$ cat config.mk
export PLATFORM = ihp-sg13g2
export DESIGN_NAME = spi_txn_arbiter
export DESIGN_NICKNAME = d
export VERILOG_FILES = /design/src/rtl/spi_pkg.sv /design/src/rtl/spi_rr_picker.sv /design/src/rtl/spi_txn_arbiter.sv
export SDC_FILE = /design/constraint.sdc
export NUM_CORES = 1
export LEC_CHECK = 0
export ABC_CLOCK_PERIOD_IN_PS = 2700
export BUFFER_PORTS_ARGS = -buffer_cell sg13g2_buf_2
export CAP_MARGIN = 20
export CORE_ASPECT_RATIO = 2
export CORE_MARGIN = 25
export CORE_UTILIZATION = 45
export DETAILED_ROUTE_END_ITERATION = 12
export PLACE_DENSITY = 0.8
export SLEW_MARGIN = 0
export SYNTH_ARGS = -nofsm -noshare
export SYNTH_HDL_FRONTEND = slang
export SYNTH_SLANG_ARGS = --single-unit
$ cat constraint.sdc
create_clock -name clk -period 2.7 [get_ports clk]
set_input_delay 0.27 -clock clk [delete_from_list [all_inputs] [get_ports clk]]
set_output_delay 0.27 -clock clk [all_outputs]
set_load 0.02 [all_outputs]
$ cat src/rtl/spi_pkg.sv
// Shared types and constants for the SPI transaction arbiter.
package spi_pkg;

  // Sequencer states, in the order a transaction walks through them.
  typedef enum logic [2:0] {
    IDLE  = 3'd0,
    SETUP = 3'd1,
    START = 3'd2,
    BUSY  = 3'd3,
    DONE  = 3'd4
  } state_t;

  // Divider select codes understood by the SPI master (sck = clk / N).
  localparam logic [1:0] SPI_DIV_1 = 2'b00;
  localparam logic [1:0] SPI_DIV_2 = 2'b01;
  localparam logic [1:0] SPI_DIV_4 = 2'b10;
  localparam logic [1:0] SPI_DIV_8 = 2'b11;

  localparam int SPI_BYTE_W = 8;

  // Larger of two integers; used to size the shared SETUP/START counter.
  function automatic int max_int(input int a, input int b);
    return (a > b) ? a : b;
  endfunction

endpackage

$ cat src/rtl/spi_rr_picker.sv
// Combinational round-robin priority encoder.
// The search starts at ptr+1 and wraps modulo NREQ, so the requester at
// ptr (the one served last) has the lowest priority.
module spi_rr_picker #(
  parameter int NREQ = 4,
  parameter int PW   = (NREQ > 1) ? $clog2(NREQ) : 1
) (
  input  logic [NREQ-1:0] req,
  input  logic [PW-1:0]   ptr,
  output logic [PW-1:0]   gnt_idx,
  output logic            any
);

  // Walk distances from farthest to nearest so the nearest set bit is
  // the last one written and therefore wins.
  always_comb begin
    gnt_idx = '0;
    any     = 1'b0;
    for (int k = NREQ; k >= 1; k--) begin
      for (int i = 0; i < NREQ; i++) begin
        if (req[i] && ((i == int'(ptr) + k) || (i == int'(ptr) + k - NREQ))) begin
          any     = 1'b1;
          gnt_idx = PW'(i);
        end
      end
    end
  end

endmodule

$ cat src/rtl/spi_txn_arbiter.sv
// Round-robin arbiter and transaction sequencer sharing one SPI master
// between NREQ requesters.
//
// Handshake: a requester raises req_valid[i] with its byte, bit order and
// divider, and holds them until it sees req_ready[i]. req_ready[i] is a
// registered one-cycle pulse that follows the grant; the request fields are
// captured on the grant edge, so anything the requester drives afterwards is
// ignored. The result comes back as a one-cycle rsp_valid[i] pulse with
// rsp_data/rsp_err alongside; there is no back-pressure on the response.
module spi_txn_arbiter
  import spi_pkg::*;
#(
  parameter int NREQ      = 4,
  parameter int SETUP_CYC = 16,
  parameter int TIMEOUT   = 64
) (
  input  logic                    clk,
  input  logic                    rstn,
  input  logic [NREQ-1:0]         req_valid,
  output logic [NREQ-1:0]         req_ready,
  input  logic [NREQ*8-1:0]       req_data,
  input  logic [NREQ-1:0]         req_msb,
  input  logic [NREQ*2-1:0]       req_div,
  output logic [NREQ-1:0]         rsp_valid,
  output logic [SPI_BYTE_W-1:0]   rsp_data,
  output logic                    rsp_err,
  output logic                    spi_start,
  output logic [SPI_BYTE_W-1:0]   spi_data_trans,
  output logic                    spi_msb,
  output logic [1:0]              spi_div,
  input  logic                    spi_flag,
  input  logic [SPI_BYTE_W-1:0]   spi_data_rec,
  output logic [2:0]              dbg_state
);

  localparam int PW = (NREQ > 1) ? $clog2(NREQ) : 1;
  localparam int CW = $clog2(max_int(SETUP_CYC, TIMEOUT)) + 1;
  localparam logic [CW-1:0] SETUP_LOAD   = CW'(SETUP_CYC - 1);
  localparam logic [CW-1:0] TIMEOUT_LOAD = CW'(TIMEOUT - 1);

  state_t                  state_q, state_d;
  logic [CW-1:0]           cnt_q, cnt_d;
  logic [PW-1:0]           ptr_q, ptr_d;
  logic [NREQ-1:0]         req_ready_q, req_ready_d;
  logic [NREQ-1:0]         rsp_valid_q, rsp_valid_d;
  logic [SPI_BYTE_W-1:0]   rsp_data_q, rsp_data_d;
  logic                    rsp_err_q, rsp_err_d;
  logic                    spi_start_q, spi_start_d;
  logic [SPI_BYTE_W-1:0]   spi_data_q, spi_data_d;
  logic                    spi_msb_q, spi_msb_d;
  logic [1:0]              spi_div_q, spi_div_d;

  logic [PW-1:0]           gnt_idx;
  logic                    gnt_any;
  logic [NREQ-1:0]         gnt_onehot;
  logic [NREQ-1:0]         ptr_onehot;
  logic [SPI_BYTE_W-1:0]   sel_data;
  logic                    sel_msb;
  logic [1:0]              sel_div;

  spi_rr_picker #(
    .NREQ (NREQ),
    .PW   (PW)
  ) u_picker (
    .req     (req_valid),
    .ptr     (ptr_q),
    .gnt_idx (gnt_idx),
    .any     (gnt_any)
  );

  // Select the granted requester's fields and build its one-hot grant.
  always_comb begin
    sel_data   = '0;
    sel_msb    = 1'b0;
    sel_div    = '0;
    gnt_onehot = '0;
    for (int i = 0; i < NREQ; i++) begin
      if (gnt_idx == PW'(i)) begin
        sel_data      = req_data[8*i +: 8];
        sel_msb       = req_msb[i];
        sel_div       = req_div[2*i +: 2];
        gnt_onehot[i] = 1'b1;
      end
    end
  end

  // The owner of the in-flight transaction is the last granted index.
  assign ptr_onehot = NREQ'(1) << ptr_q;

  // Next-state and output logic for the transaction sequencer.
  always_comb begin
    state_d     = state_q;
    cnt_d       = cnt_q;
    ptr_d       = ptr_q;
    req_ready_d = '0;
    rsp_valid_d = '0;
    rsp_data_d  = rsp_data_q;
    rsp_err_d   = rsp_err_q;
    spi_start_d = spi_start_q;
    spi_data_d  = spi_data_q;
    spi_msb_d   = spi_msb_q;
    spi_div_d   = spi_div_q;

    unique case (state_q)
      IDLE: begin
        if (gnt_any) begin
          req_ready_d = gnt_onehot;
          spi_data_d  = sel_data;
          spi_msb_d   = sel_msb;
          spi_div_d   = sel_div;
          ptr_d       = gnt_idx;
          cnt_d       = SETUP_LOAD;
          state_d     = SETUP;
        end
      end

      // Give the master time to see stable data/msb/div before start.
      SETUP: begin
        if (cnt_q == '0) begin
          spi_start_d = 1'b1;
          cnt_d       = TIMEOUT_LOAD;
          state_d     = START;
        end else begin
          cnt_d = cnt_q - CW'(1);
        end
      end

      // Drop start as soon as the master reports busy so it cannot
      // re-trigger once it finishes the byte.
      START: begin
        if (spi_flag) begin
          spi_start_d = 1'b0;
          state_d     = BUSY;
        end else if (cnt_q == '0) begin
          spi_start_d = 1'b0;
          rsp_err_d   = 1'b1;
          rsp_data_d  = '0;
          rsp_valid_d = ptr_onehot;
          state_d     = DONE;
        end else begin
          cnt_d = cnt_q - CW'(1);
        end
      end

      // sck is derived from clk, so flag and rx data are sampled directly.
      BUSY: begin
        if (!spi_flag) begin
          rsp_err_d   = 1'b0;
          rsp_data_d  = spi_data_rec;
          rsp_valid_d = ptr_onehot;
          state_d     = DONE;
        end
      end

      // rsp_valid is high for this single cycle.
      DONE: begin
        state_d = IDLE;
      end

      default: begin
        state_d = IDLE;
      end
    endcase
  end

  // State and output registers; the pointer resets so requester 0 wins first.
  always_ff @(posedge clk or negedge rstn) begin
    if (!rstn) begin
      state_q     <= IDLE;
      cnt_q       <= '0;
      ptr_q       <= PW'(NREQ - 1);
      req_ready_q <= '0;
      rsp_valid_q <= '0;
      rsp_data_q  <= '0;
      rsp_err_q   <= 1'b0;
      spi_start_q <= 1'b0;
      spi_data_q  <= '0;
      spi_msb_q   <= 1'b0;
      spi_div_q   <= '0;
    end else begin
      state_q     <= state_d;
      cnt_q       <= cnt_d;
      ptr_q       <= ptr_d;
      req_ready_q <= req_ready_d;
      rsp_valid_q <= rsp_valid_d;
      rsp_data_q  <= rsp_data_d;
      rsp_err_q   <= rsp_err_d;
      spi_start_q <= spi_start_d;
      spi_data_q  <= spi_data_d;
      spi_msb_q   <= spi_msb_d;
      spi_div_q   <= spi_div_d;
    end
  end

  assign req_ready      = req_ready_q;
  assign rsp_valid      = rsp_valid_q;
  assign rsp_data       = rsp_data_q;
  assign rsp_err        = rsp_err_q;
  assign spi_start      = spi_start_q;
  assign spi_data_trans = spi_data_q;
  assign spi_msb        = spi_msb_q;
  assign spi_div        = spi_div_q;
  assign dbg_state      = state_q;

  // Accept and completion pulses are one-hot and never overlap.
  a_ready_onehot: assert property (@(posedge clk) disable iff (!rstn) $onehot0(req_ready_q));
  a_rsp_onehot:   assert property (@(posedge clk) disable iff (!rstn) $onehot0(rsp_valid_q));
  a_no_overlap:   assert property (@(posedge clk) disable iff (!rstn) !((|req_ready_q) && (|rsp_valid_q)));

endmodule

==> impl_metrics.csv, run 1 <==
group,metric,value,unit
run_status,status,"complete, no violations",
timing,fin_crit_sh,53.7,%
timing,setup_viol_count_final,0,
yosys,yosysSeqAreaShare,49.7,%
global_routing,grt_use_total,6.36,%
yosys,synth_cell_types,30,
routing,first_pass_iters,4,
clock_network,htree_levels,3,
floorplan,tapCellCount,0,
worst_hold_path,min_to,"rsp_data[7]",
critical_path,r2r_cells,7,
placed_design,gp_congestion,0.540,
global_routing,grt_pass1_vias,2113,
routing,vias,2224,
floorplan,die-area,0.0215,sq mm
final_layout,area_delta_synth_final,24.3,%
yosys,avgSynthCellArea,16.0,sq um
yosys,yosys_warnings,1,
yosys,yosys.area_share.simple,16.8,%
routing,ant_nets,0,
routing,drc_errors,0,
routing,wl_per_cell,26.9,um
routing,postRouteWirelength,9.88,mm
routing,first_iter_violations,192,
final_layout,drive_gt1_share,28.6,%
yosys,syn_nets,311,
yosys,synthTopCellsByArea,"dfrbpq_1, a22oi_1, o21ai_1",
clock_network,cts_setup_buffers,0,
clock_network,cts_buffer_depth,2,
yosys,synth_xor_area_share,0.359,%
yosys,synth_comb_area_leader,"compound AO/OA/AOI/OAI gates",
yosys,synthMuxAreaShare,0.898,%
placed_design,dp_hpwl,8.39,mm
timing,finalSetupTns,0,ns
timing,finalHoldViolCount,0,
timing,finClkSkew,0.00421,ns
power,irDropWorstVdd,8.45,mV
power,p_leak,258,nW
critical_path,r2r_start,"ptr_q[0]",
timing,drv_fanout,0,
clock_network,clk_pin_slew_worst_paths,0.04,ns
clock_network,clk-insertion-delay-late,0.22,ns
worst_hold_path,worstHoldStart,"spi_data_rec[7]",
global_routing,globalRouteOverflowTotal,0,
job,max-cap-violations,0,
floorplan,core,0.00876,sq mm
final_layout,final_nets,421,
yosys,synth_common_cells,"dfrbpq_1, inv_1, o21ai_1, a22oi_1, nand2_1",
timing,rsz0062_at_grt,"false",
yosys,synth.most_common_cell,"dfrbpq_1",
critical_path,crit_fanout,8,
floorplan,initial_core_util,46.1,%
placed_design,numPortBuffers,90,
power,p_per_area,436,mW/mm^2
critical_path,end_kind,"register",
floorplan,fp.dieW,117,um
yosys,yosysTopAreaCellShare,49.7,%
clock_network,tritoncts,"done",
clock_network,cts_buffers,9,
critical_path,path_class,"in -> reg",
power,total_power,0.00219,W
critical_path,rr_endpoint,"spi_data_trans[2]",
global_routing,antenna_found_initial,0,
final_layout,fin_util,57.3,%
global_routing,grt_max_degree,9,
floorplan,io_pins,91,
timing,holdWs,0.207,ns
yosys,synth_compound_area_share,24.3,%
clock_network,clock-sinks,41,
critical_path,start_kind,"input pin",
critical_path,ff2ff_setup_slack,1.27,ns
worst_hold_path,hp-class,"in -> reg",
placed_design,placed_cells,351,
floorplan,core.rowCount,35,
critical_path,worstPathRequired,2.79,ns
timing,max_slew_margin,85.3,%
routing,viasPerCell,6.06,
final_layout,antenna_cells,0,
timing,slew_violations,0,
timing,fmax,690,MHz
global_routing,grt_pass1_wl,14.8,mm
yosys,ys.flop_type,"dfrbpq_1",
critical_path,arrival,1.54,ns
clock_network,cts_hold_buf,0,
yosys,syn_area,0.00404,sq mm
yosys,yosysTopAreaCell,"dfrbpq_1",
floorplan,die_h,184,um
clock_network,root_buffer,"buf_4",
worst_hold_path,hold_depth,3,
clock_network,cts_resized,0,
yosys,synthCells,252,
timing,tightest_slew,0.369,ns
timing,period_minus_slack,1.45,ns
final_layout,finalNonFillerCells,367,
yosys,synth_seq_cells,41,
[layer usage]
| layer | share of wire (%) | up-vias | global-route usage [%] | wire, um |
|---|---|---|---|---|
| Metal1 | - | 1147 | - | - |
| Metal2 | 59 | 998 | 19.0 | 5880 |
| Metal3 | 37 | 79 | 7.86 | 3620 |
| Metal4 | 3.9 | 0 | 0 | 381 |
| Metal5 | 0 | - | 0 | 0 |
[per-stage QoR]
stage                     setup slack (ns)  area, sq um
after floorplan                       1.61         4040
after global placement                1.09         4860
after detailed placement              1.04         4860
after CTS                             1.24         5030
after global routing                  1.09         5030
final                                 1.25         5030
[cell type report]
class / instances / area, sq um
Fill cell: 500 / 3740
Sequential cell: 41 / 2010
Multi-Input combinational cell: 169 / 1710
Timing Repair Buffer: 113 / 983
Inverter: 28 / 152
Clock buffer: 9 / 131
Clock inverter: 7 / 38.1
[sequential cells by signal, indices dropped and copies added (netlist names)]
signal	flops
rsp_valid	4
spi_start	1
dbg_state	3
rsp_data	8
spi_div	2
spi_msb	1
rsp_err	1
req_ready	4
ptr_q	2
spi_data_trans	8
cnt_q	7
[where the power goes]
part           internal (W)  switching [W]
clock network      0.000130       0.000133
registers           0.00111      0.0000952
logic              0.000297       0.000427
total               0.00154       0.000655
[kinds of logic after synthesis]
kind of cell           after synthesis
AO/OA/AOI/OAI                       90
AND/OR/NAND/NOR                     76
buffers and inverters               42
flip-flops                          41
multiplexers                         2
XOR/XNOR                             1
[cell usage in the layout (no fill, tap or decap), types with 2 or more instances in the layout]
cell      count
or3_1         2
and2_1        6
a221oi_1     13
a21o_1       12
buf_4         9
nand2_1      19
mux2_1        2
and4_1        2
buf_2        90
nor3_2        2
o21ai_1      26
nor4_1        2
nor3_1        5
buf_1        23
nand2b_1      4
nor2b_1       8
nor2_1       16
a21oi_1      13
inv_1        35
a22oi_1      25
or2_1         5
dfrbpq_1     41
[worst max path at each step]
stage | from | end | slack, ns | cells past startpoint
3_3_place_gp | req_valid[1] | spi_data_trans[3] | 1.09 | 8
5_1_grt | ptr_q[1] | spi_data_trans[0] | 1.09 | 7
6_report | req_valid[1] | spi_data_trans[2] | 1.25 | 8
3_5_place_dp | req_valid[1] | spi_data_trans[2] | 1.04 | 8
2_1_floorplan | dbg_state[1] | cnt_q[2] | 1.61 | 6
4_1_cts | ptr_q[1] | spi_data_trans[0] | 1.24 | 7
[critical path, stage by stage]
cell	delay (ns)
buf_2	0.09
nor4_1	0.34
nand2b_2	0.23
buf_1	0.17
buf_1	0.18
a21o_1	0.11
a221oi_1	0.04
a22oi_1	0.10
Note: power is estimated with default switching activity, not from simulation.
==> run 2: changes to the inputs <==
ABC_CLOCK_PERIOD_IN_PS = 1200   (was 2700)
PLACE_DENSITY = 0.83   (was 0.8)
clock period = 1.2 ns   (was 2.7 ns; I/O delays follow)
==> impl_metrics.csv, run 2 (synthesis results as in run 1) <==
group,metric,value,unit
floorplan,io_pins,91,
timing,rsz0062_at_grt,"false",
floorplan,die_h,184,um
power,irDropWorstVdd,13.9,mV
power,switching_share,30.4,%
critical_path,worstPathRequired,1.30,ns
timing,tightest_slew,0.245,ns
power,p_int,0.00358,W
job,max-cap-violations,0,
critical_path,arrival,1.23,ns
critical_path,crit_fanout,4,
routing,first_pass_iters,4,
global_routing,grt_max_degree,9,
clock_network,htree_levels,3,
timing,setup_viol_count_final,0,
floorplan,core.rowCount,35,
clock_network,clock-sinks,41,
clock_network,tritoncts,"done",
timing,period_minus_slack,1.13,ns
floorplan,fp.dieW,117,um
timing,fmax,883,MHz
final_layout,final_nets,436,
timing,finalSetupTns,0,ns
power,p_leak,244,nW
timing,finClkSkew,0.00320,ns
worst_hold_path,hold_depth,3,
clock_network,cts_hold_buf,0,
global_routing,globalRouteOverflowTotal,0,
final_layout,drive_gt1_share,34.3,%
placed_design,gp_congestion,0.547,
clock_network,cts_buffer_depth,2,
floorplan,initial_core_util,46.1,%
critical_path,rr_endpoint,"cnt_q[0]",
timing,drv_fanout,0,
routing,vias,2330,
final_layout,nFillCells,505,
routing,wl_per_cell,27.9,um
clock_network,root_buffer,"buf_4",
critical_path,r2r_start,"cnt_q[3]",
power,p_per_area,979,mW/mm^2
timing,max_slew_margin,90.2,%
final_layout,area_delta_synth_final,30.1,%
final_layout,final_cell_mix,"buf_2, dfrbpq_1, inv_1",
routing,drc_errors,0,
critical_path,r2r_cells,6,
floorplan,die-area,0.0215,sq mm
global_routing,antenna_found_initial,0,
critical_path,ff2ff_setup_slack,0.07,ns
critical_path,end_kind,"register",
power,seqPwrFrac,53.1,%
routing,first_iter_violations,183,
critical_path,start_kind,"register",
power,p_clk_share,11.7,%
clock_network,cts_buffers,9,
floorplan,core,0.00876,sq mm
worst_hold_path,hp-class,"in -> reg",
final_layout,antenna_cells,0,
worst_hold_path,worstHoldStart,"spi_data_rec[1]",
placed_design,dp_hpwl,8.89,mm
clock_network,clk-insertion-delay-late,0.23,ns
floorplan,tapCellCount,0,
timing,fin_crit_sh,94.4,%
power,switchingPower,0.00157,W
timing,slew_violations,0,
placed_design,numPortBuffers,90,
final_layout,final_common_cell,"buf_2",
global_routing,grt_use_total,6.88,%
global_routing,grt_pass1_wl,15.7,mm
routing,viasPerCell,6.10,
global_routing,grt_pass1_vias,2237,
critical_path,path_class,"reg -> reg",
timing,finalHoldViolCount,0,
routing,ant_nets,0,
power,total_power,0.00515,W
worst_hold_path,min_to,"rsp_data[1]",
routing,postRouteWirelength,10.7,mm
power,p_comb_share,35.2,%
clock_network,clk_pin_slew_worst_paths,0.04,ns
run_status,status,"complete, no violations",
run 2: area by class of cell:
| class | instances | area, sq um | share of cell area (%) |
|---|---|---|---|
| sequential | 41 | 2020 | 38.3 |
| clock buffer | 9 | 131 | 2.48 |
| timing repair buffer | 128 | 1180 | 22.5 |
| clock inverter | 7 | 38.1 | 0.724 |
| multi-input combinational | 169 | 1740 | 33.0 |
| inverter | 28 | 154 | 2.93 |
run 2: worst max-delay path, stage by stage, from the launching register on:
cell and delay, ns:
dfrbpq_1 0.20, nor4_1 0.19, buf_1 0.13, and4_1 0.19, nand2b_2 0.13, nor2_1 0.08
a21oi_1 0.09
run 2: timing repair:
item                                    in CTS  in global routing
gates cloned                                 0                  0
pin swaps                                    0                  2
setup buffers                                1                  1
endpoints found under the setup margin      10                 14
resized for setup                            2                 12
run 2: power by group through the flow:
stage	Sequential (W)	Combinational [W]	Clock (W)
floorplan	0.00288	0.000876	0
global placement	0.00272	0.00172	0
detailed placement	0.00274	0.00176	0
CTS	0.00272	0.00178	0.000614
global route	0.00278	0.00198	0.000674
finish	0.00273	0.00181	0.000600
run 2: routing by layer:
layer	GRT usage [%]	part of all wire, %	routed length, um	vias to the layer above
Metal4	0	4.0	425	0
Metal3	8.56	37	3950	75
Metal1	-	-	-	1182
Metal5	0	0	0	-
Metal2	20.5	59	6300	1073
run 2: worst max path at each step:
stage	start	end	slack (ns)	cells past startpoint
after detailed placement	dbg_state[0]	spi_msb	-0.07	7
final	cnt_q[3]	cnt_q[0]	0.07	6
after floorplan	dbg_state[1]	cnt_q[2]	0.11	6
after global placement	ptr_q[0]	spi_data_trans[2]	0.04	6
after CTS	ptr_q[1]	spi_data_trans[3]	0.02	7
after global routing	cnt_q[4]	cnt_q[0]	0.006	6
run 2: through the flow:
step                setup WS [ns]  hold slack, ns  cells  util (%)  area (sq um)
floorplan                   0.113           0.216    252         -          4040
global placement           0.0391           0.267    363      57.4          5030
detailed placement        -0.0702           0.271    364      57.5          5030
CTS                        0.0156          0.0379    381      59.5          5220
global route              0.00616          0.0243    382      60.0          5260
finish                     0.0674          0.0474    382      60.0          5260
==> run 3: changes to the inputs <==
ABC_AREA = 1   (was not set)
PLACE_DENSITY = 0.81   (was 0.83)
==> impl_metrics.csv, run 3 <==
group,metric,value,unit
routing,metal3_length,4.27,mm
floorplan,io_pins,91,
timing,slew_violations,0,
yosys,yosys_warnings,1,
timing,fmax,664,MHz
routing,top_layer,"Metal4",
critical_path,path_class,"reg -> reg",
critical_path,worstPathRequired,1.30,ns
yosys,synthTopCellsByArea,"dfrbpq_1, nand2_1, nor2_1",
timing,fin_crit_sh,125,%
routing,wl_per_cell,21.7,um
routing,viasPerCell,5.22,
floorplan,initial_core_util,46.4,%
floorplan,tapCellCount,0,
run_status,status,"finished with violations",
yosys,synth_cell_types,26,
job,max-cap-violations,0,
yosys,syn_area,0.00436,sq mm
timing,period_minus_slack,1.51,ns
critical_path,ff2ff_setup_slack,-0.31,ns
global_routing,globalRouteOverflowTotal,0,
final_layout,nFillCells,492,
floorplan,die_h,189,um
timing,tightest_slew,0.246,ns
power,p_per_area,1210,mW/mm^2
routing,first_iter_violations,175,
yosys,ys.flop_type,"dfrbpq_1",
placed_design,dp_hpwl,9.18,mm
global_routing,antenna_found_initial,0,
placed_design,numPortBuffers,90,
yosys,synth.most_common_cell,"nand2_1",
yosys,synth_seq_cells,41,
timing,rsz0062_at_grt,"true",
floorplan,fp.dieW,120,um
yosys,synth_common_cells,"nand2_1, nor2_1, dfrbpq_1, inv_1, nor2b_1",
critical_path,rr_endpoint,"spi_div[1]",
critical_path,r2r_cells,20,
yosys,synth_comb_area_leader,"simple AND/OR/NAND/NOR gates",
timing,holdWs,0.0722,ns
clock_network,root_buffer,"buf_4",
clock_network,clk-insertion-delay-late,0.23,ns
final_layout,final_common_cell,"buf_2",
yosys,synthCells,320,
worst_hold_path,worstHoldStart,"spi_data_rec[5]",
timing,setup_viol_count_final,41,
clock_network,clock-sinks,41,
final_layout,multi_input_area,0.00219,sq mm
final_layout,finalNonFillerCells,527,
final_layout,final_nets,581,
yosys,synth_compound_area_share,6.62,%
critical_path,crit_path_end,"spi_div[1]",
floorplan,die-area,0.0226,sq mm
power,irDropWorstVdd,13.0,mV
routing,ant_nets,0,
final_layout,drive_gt1_share,37.6,%
final_layout,design_area,0.00636,sq mm
yosys,synth_xor_area_share,0,%
critical_path,crit_fanout,8,
floorplan,core,0.00941,sq mm
yosys,avgSynthCellArea,13.6,sq um
timing,finalWorstSetupSlack,-0.305,ns
clock_network,htree_levels,3,
final_layout,antenna_cells,0,
global_routing,grt_pass1_vias,2717,
placed_design,gp_congestion,0.566,
routing,postRouteWirelength,11.4,mm
routing,metal4_length,565,um
routing,first_pass_iters,4,
yosys,yosysTopAreaCellShare,46.1,%
timing,finalHoldViolCount,0,
critical_path,end_kind,"register",
global_routing,grt_use_total,7.20,%
routing,wl_metal2,6.60,mm
placed_design,dpl_cell_area,0.00578,sq mm
placed_design,place_ws,-0.274,ns
clock_network,clk_pin_slew_worst_paths,0.04,ns
yosys,yosysTopAreaCell,"dfrbpq_1",
critical_path,arrival,1.61,ns
floorplan,core.rowCount,36,
final_layout,final_cell_mix,"buf_2, buf_1, nand2_1",
routing,drc_errors,0,
power,p_leak,229,nW
worst_hold_path,hp-class,"in -> reg",
yosys,yosys.area_share.simple,40.2,%
clock_network,cts_buffers,9,
global_routing,grt_pass1_wl,17.9,mm
clock_network,cts_buffer_depth,2,
critical_path,r2r_start,"ptr_q[1]",
timing,max_slew_margin,90.2,%
final_layout,area_delta_synth_final,45.9,%
timing,drv_fanout,0,
timing,finClkSkew,0.00564,ns
yosys,syn_nets,379,
global_routing,grt_max_degree,9,
final_layout,seqCellArea,0.00202,sq mm
routing,vias,2752,
critical_path,startpoint,"ptr_q[1]",
placed_design,placed_cells,480,
yosys,synthMuxAreaShare,0,%
run_status,violations,"setup timing",
critical_path,start_kind,"register",
clock_network,tritoncts,"done",
yosys,yosysSeqAreaShare,46.1,%
## run 3: changes by cell type after synthesis, sizes merged, moves of 11 or more
| cell | previous run | this run |
|---|---|---|
| a21o | 12 | 1 |
| a221oi | 13 | 1 |
| a22oi | 25 | 1 |
| nand2 | 19 | 76 |
| nand3 | 0 | 14 |
| nand4 | 0 | 13 |
| nor2 | 17 | 49 |
| nor2b | 9 | 34 |
## run 3: final cells by class
class / count / share of cell area, %
flip-flops and latches: 41 / 31.7
clock inverters: 7 / 0.599
inverters: 36 / 3.51
clock buffers: 9 / 2.05
multi-input cells: 234 / 34.5
repair buffers: 200 / 27.7
## run 3: cell families (layout without fill, tap and decap cells)
kind of cell | count (synthesis) | in the layout
AOI/OAI and AO/OA | 30 | 30
buffers and inverters | 45 | 252
DFF | 41 | 41
and+or+nand+nor | 204 | 204
## run 3: repair_timing
| action | in CTS | in global routing |
|---|---|---|
| endpoints found under the setup margin | 41 | 41 |
| pin swaps | 15 | 9 |
| cloned | 0 | 0 |
| hold buffers | 0 | 0 |
| resized for setup | 40 | 13 |
| setup buffers | 33 | 5 |
## run 3: how the worst min path moves through the flow
stage                  endpoint  cells past startpoint
floorplan              cnt_q[1]                      0
global placement       cnt_q[6]                      2
detailed placement     cnt_q[6]                      2
CTS                 rsp_data[5]                      3
global route        rsp_data[6]                      3
finish              rsp_data[5]                      3
## run 3: metrics by stage
| step | setup TNS, ns | total power, W | util (%) |
|---|---|---|---|
| CTS | -5.81 | 0.00764 | 67.1 |
| finish | -7.00 | 0.00772 | 67.6 |
| global route | -12.34 | 0.00829 | 67.6 |
| detailed placement | -6.79 | 0.00658 | 61.4 |
| floorplan | -1.16 | 0.00521 | - |
| global placement | -4.28 | 0.00645 | 61.4 |
## run 3: where the power goes
part | switching (W) | internal (W) | total, W
clock network | 0.000309 | 0.000293 | 0.000602
registers | 0.000185 | 0.00258 | 0.00277
logic | 0.00239 | 0.00196 | 0.00435
total | 0.00288 | 0.00484 | 0.00772
## run 3: critical path, cell delays in order (launching register included)
cell	delay [ns]
dfrbpq_2	0.22
nor2_2	0.11
nand2_2	0.07
nand2_2	0.04
nand2_2	0.06
nand2_2	0.04
nand2_2	0.05
nand2_2	0.04
nand2_2	0.05
nand2_2	0.03
nand2_2	0.04
nand2_2	0.03
nand2_2	0.06
nand2_2	0.06
nand2_2	0.08
nand2_2	0.07
buf_8	0.09
nand3_1	0.07
nand2_1	0.05
nor2_1	0.04
nor2b_1	0.06
## run 3: layer usage
metal | up-vias | GRT usage [%]
Metal3 | 112 | 9.57
Metal5 | - | 0
Metal2 | 1181 | 20.0
Metal1 | 1459 | -
Metal4 | 0 | 0.411
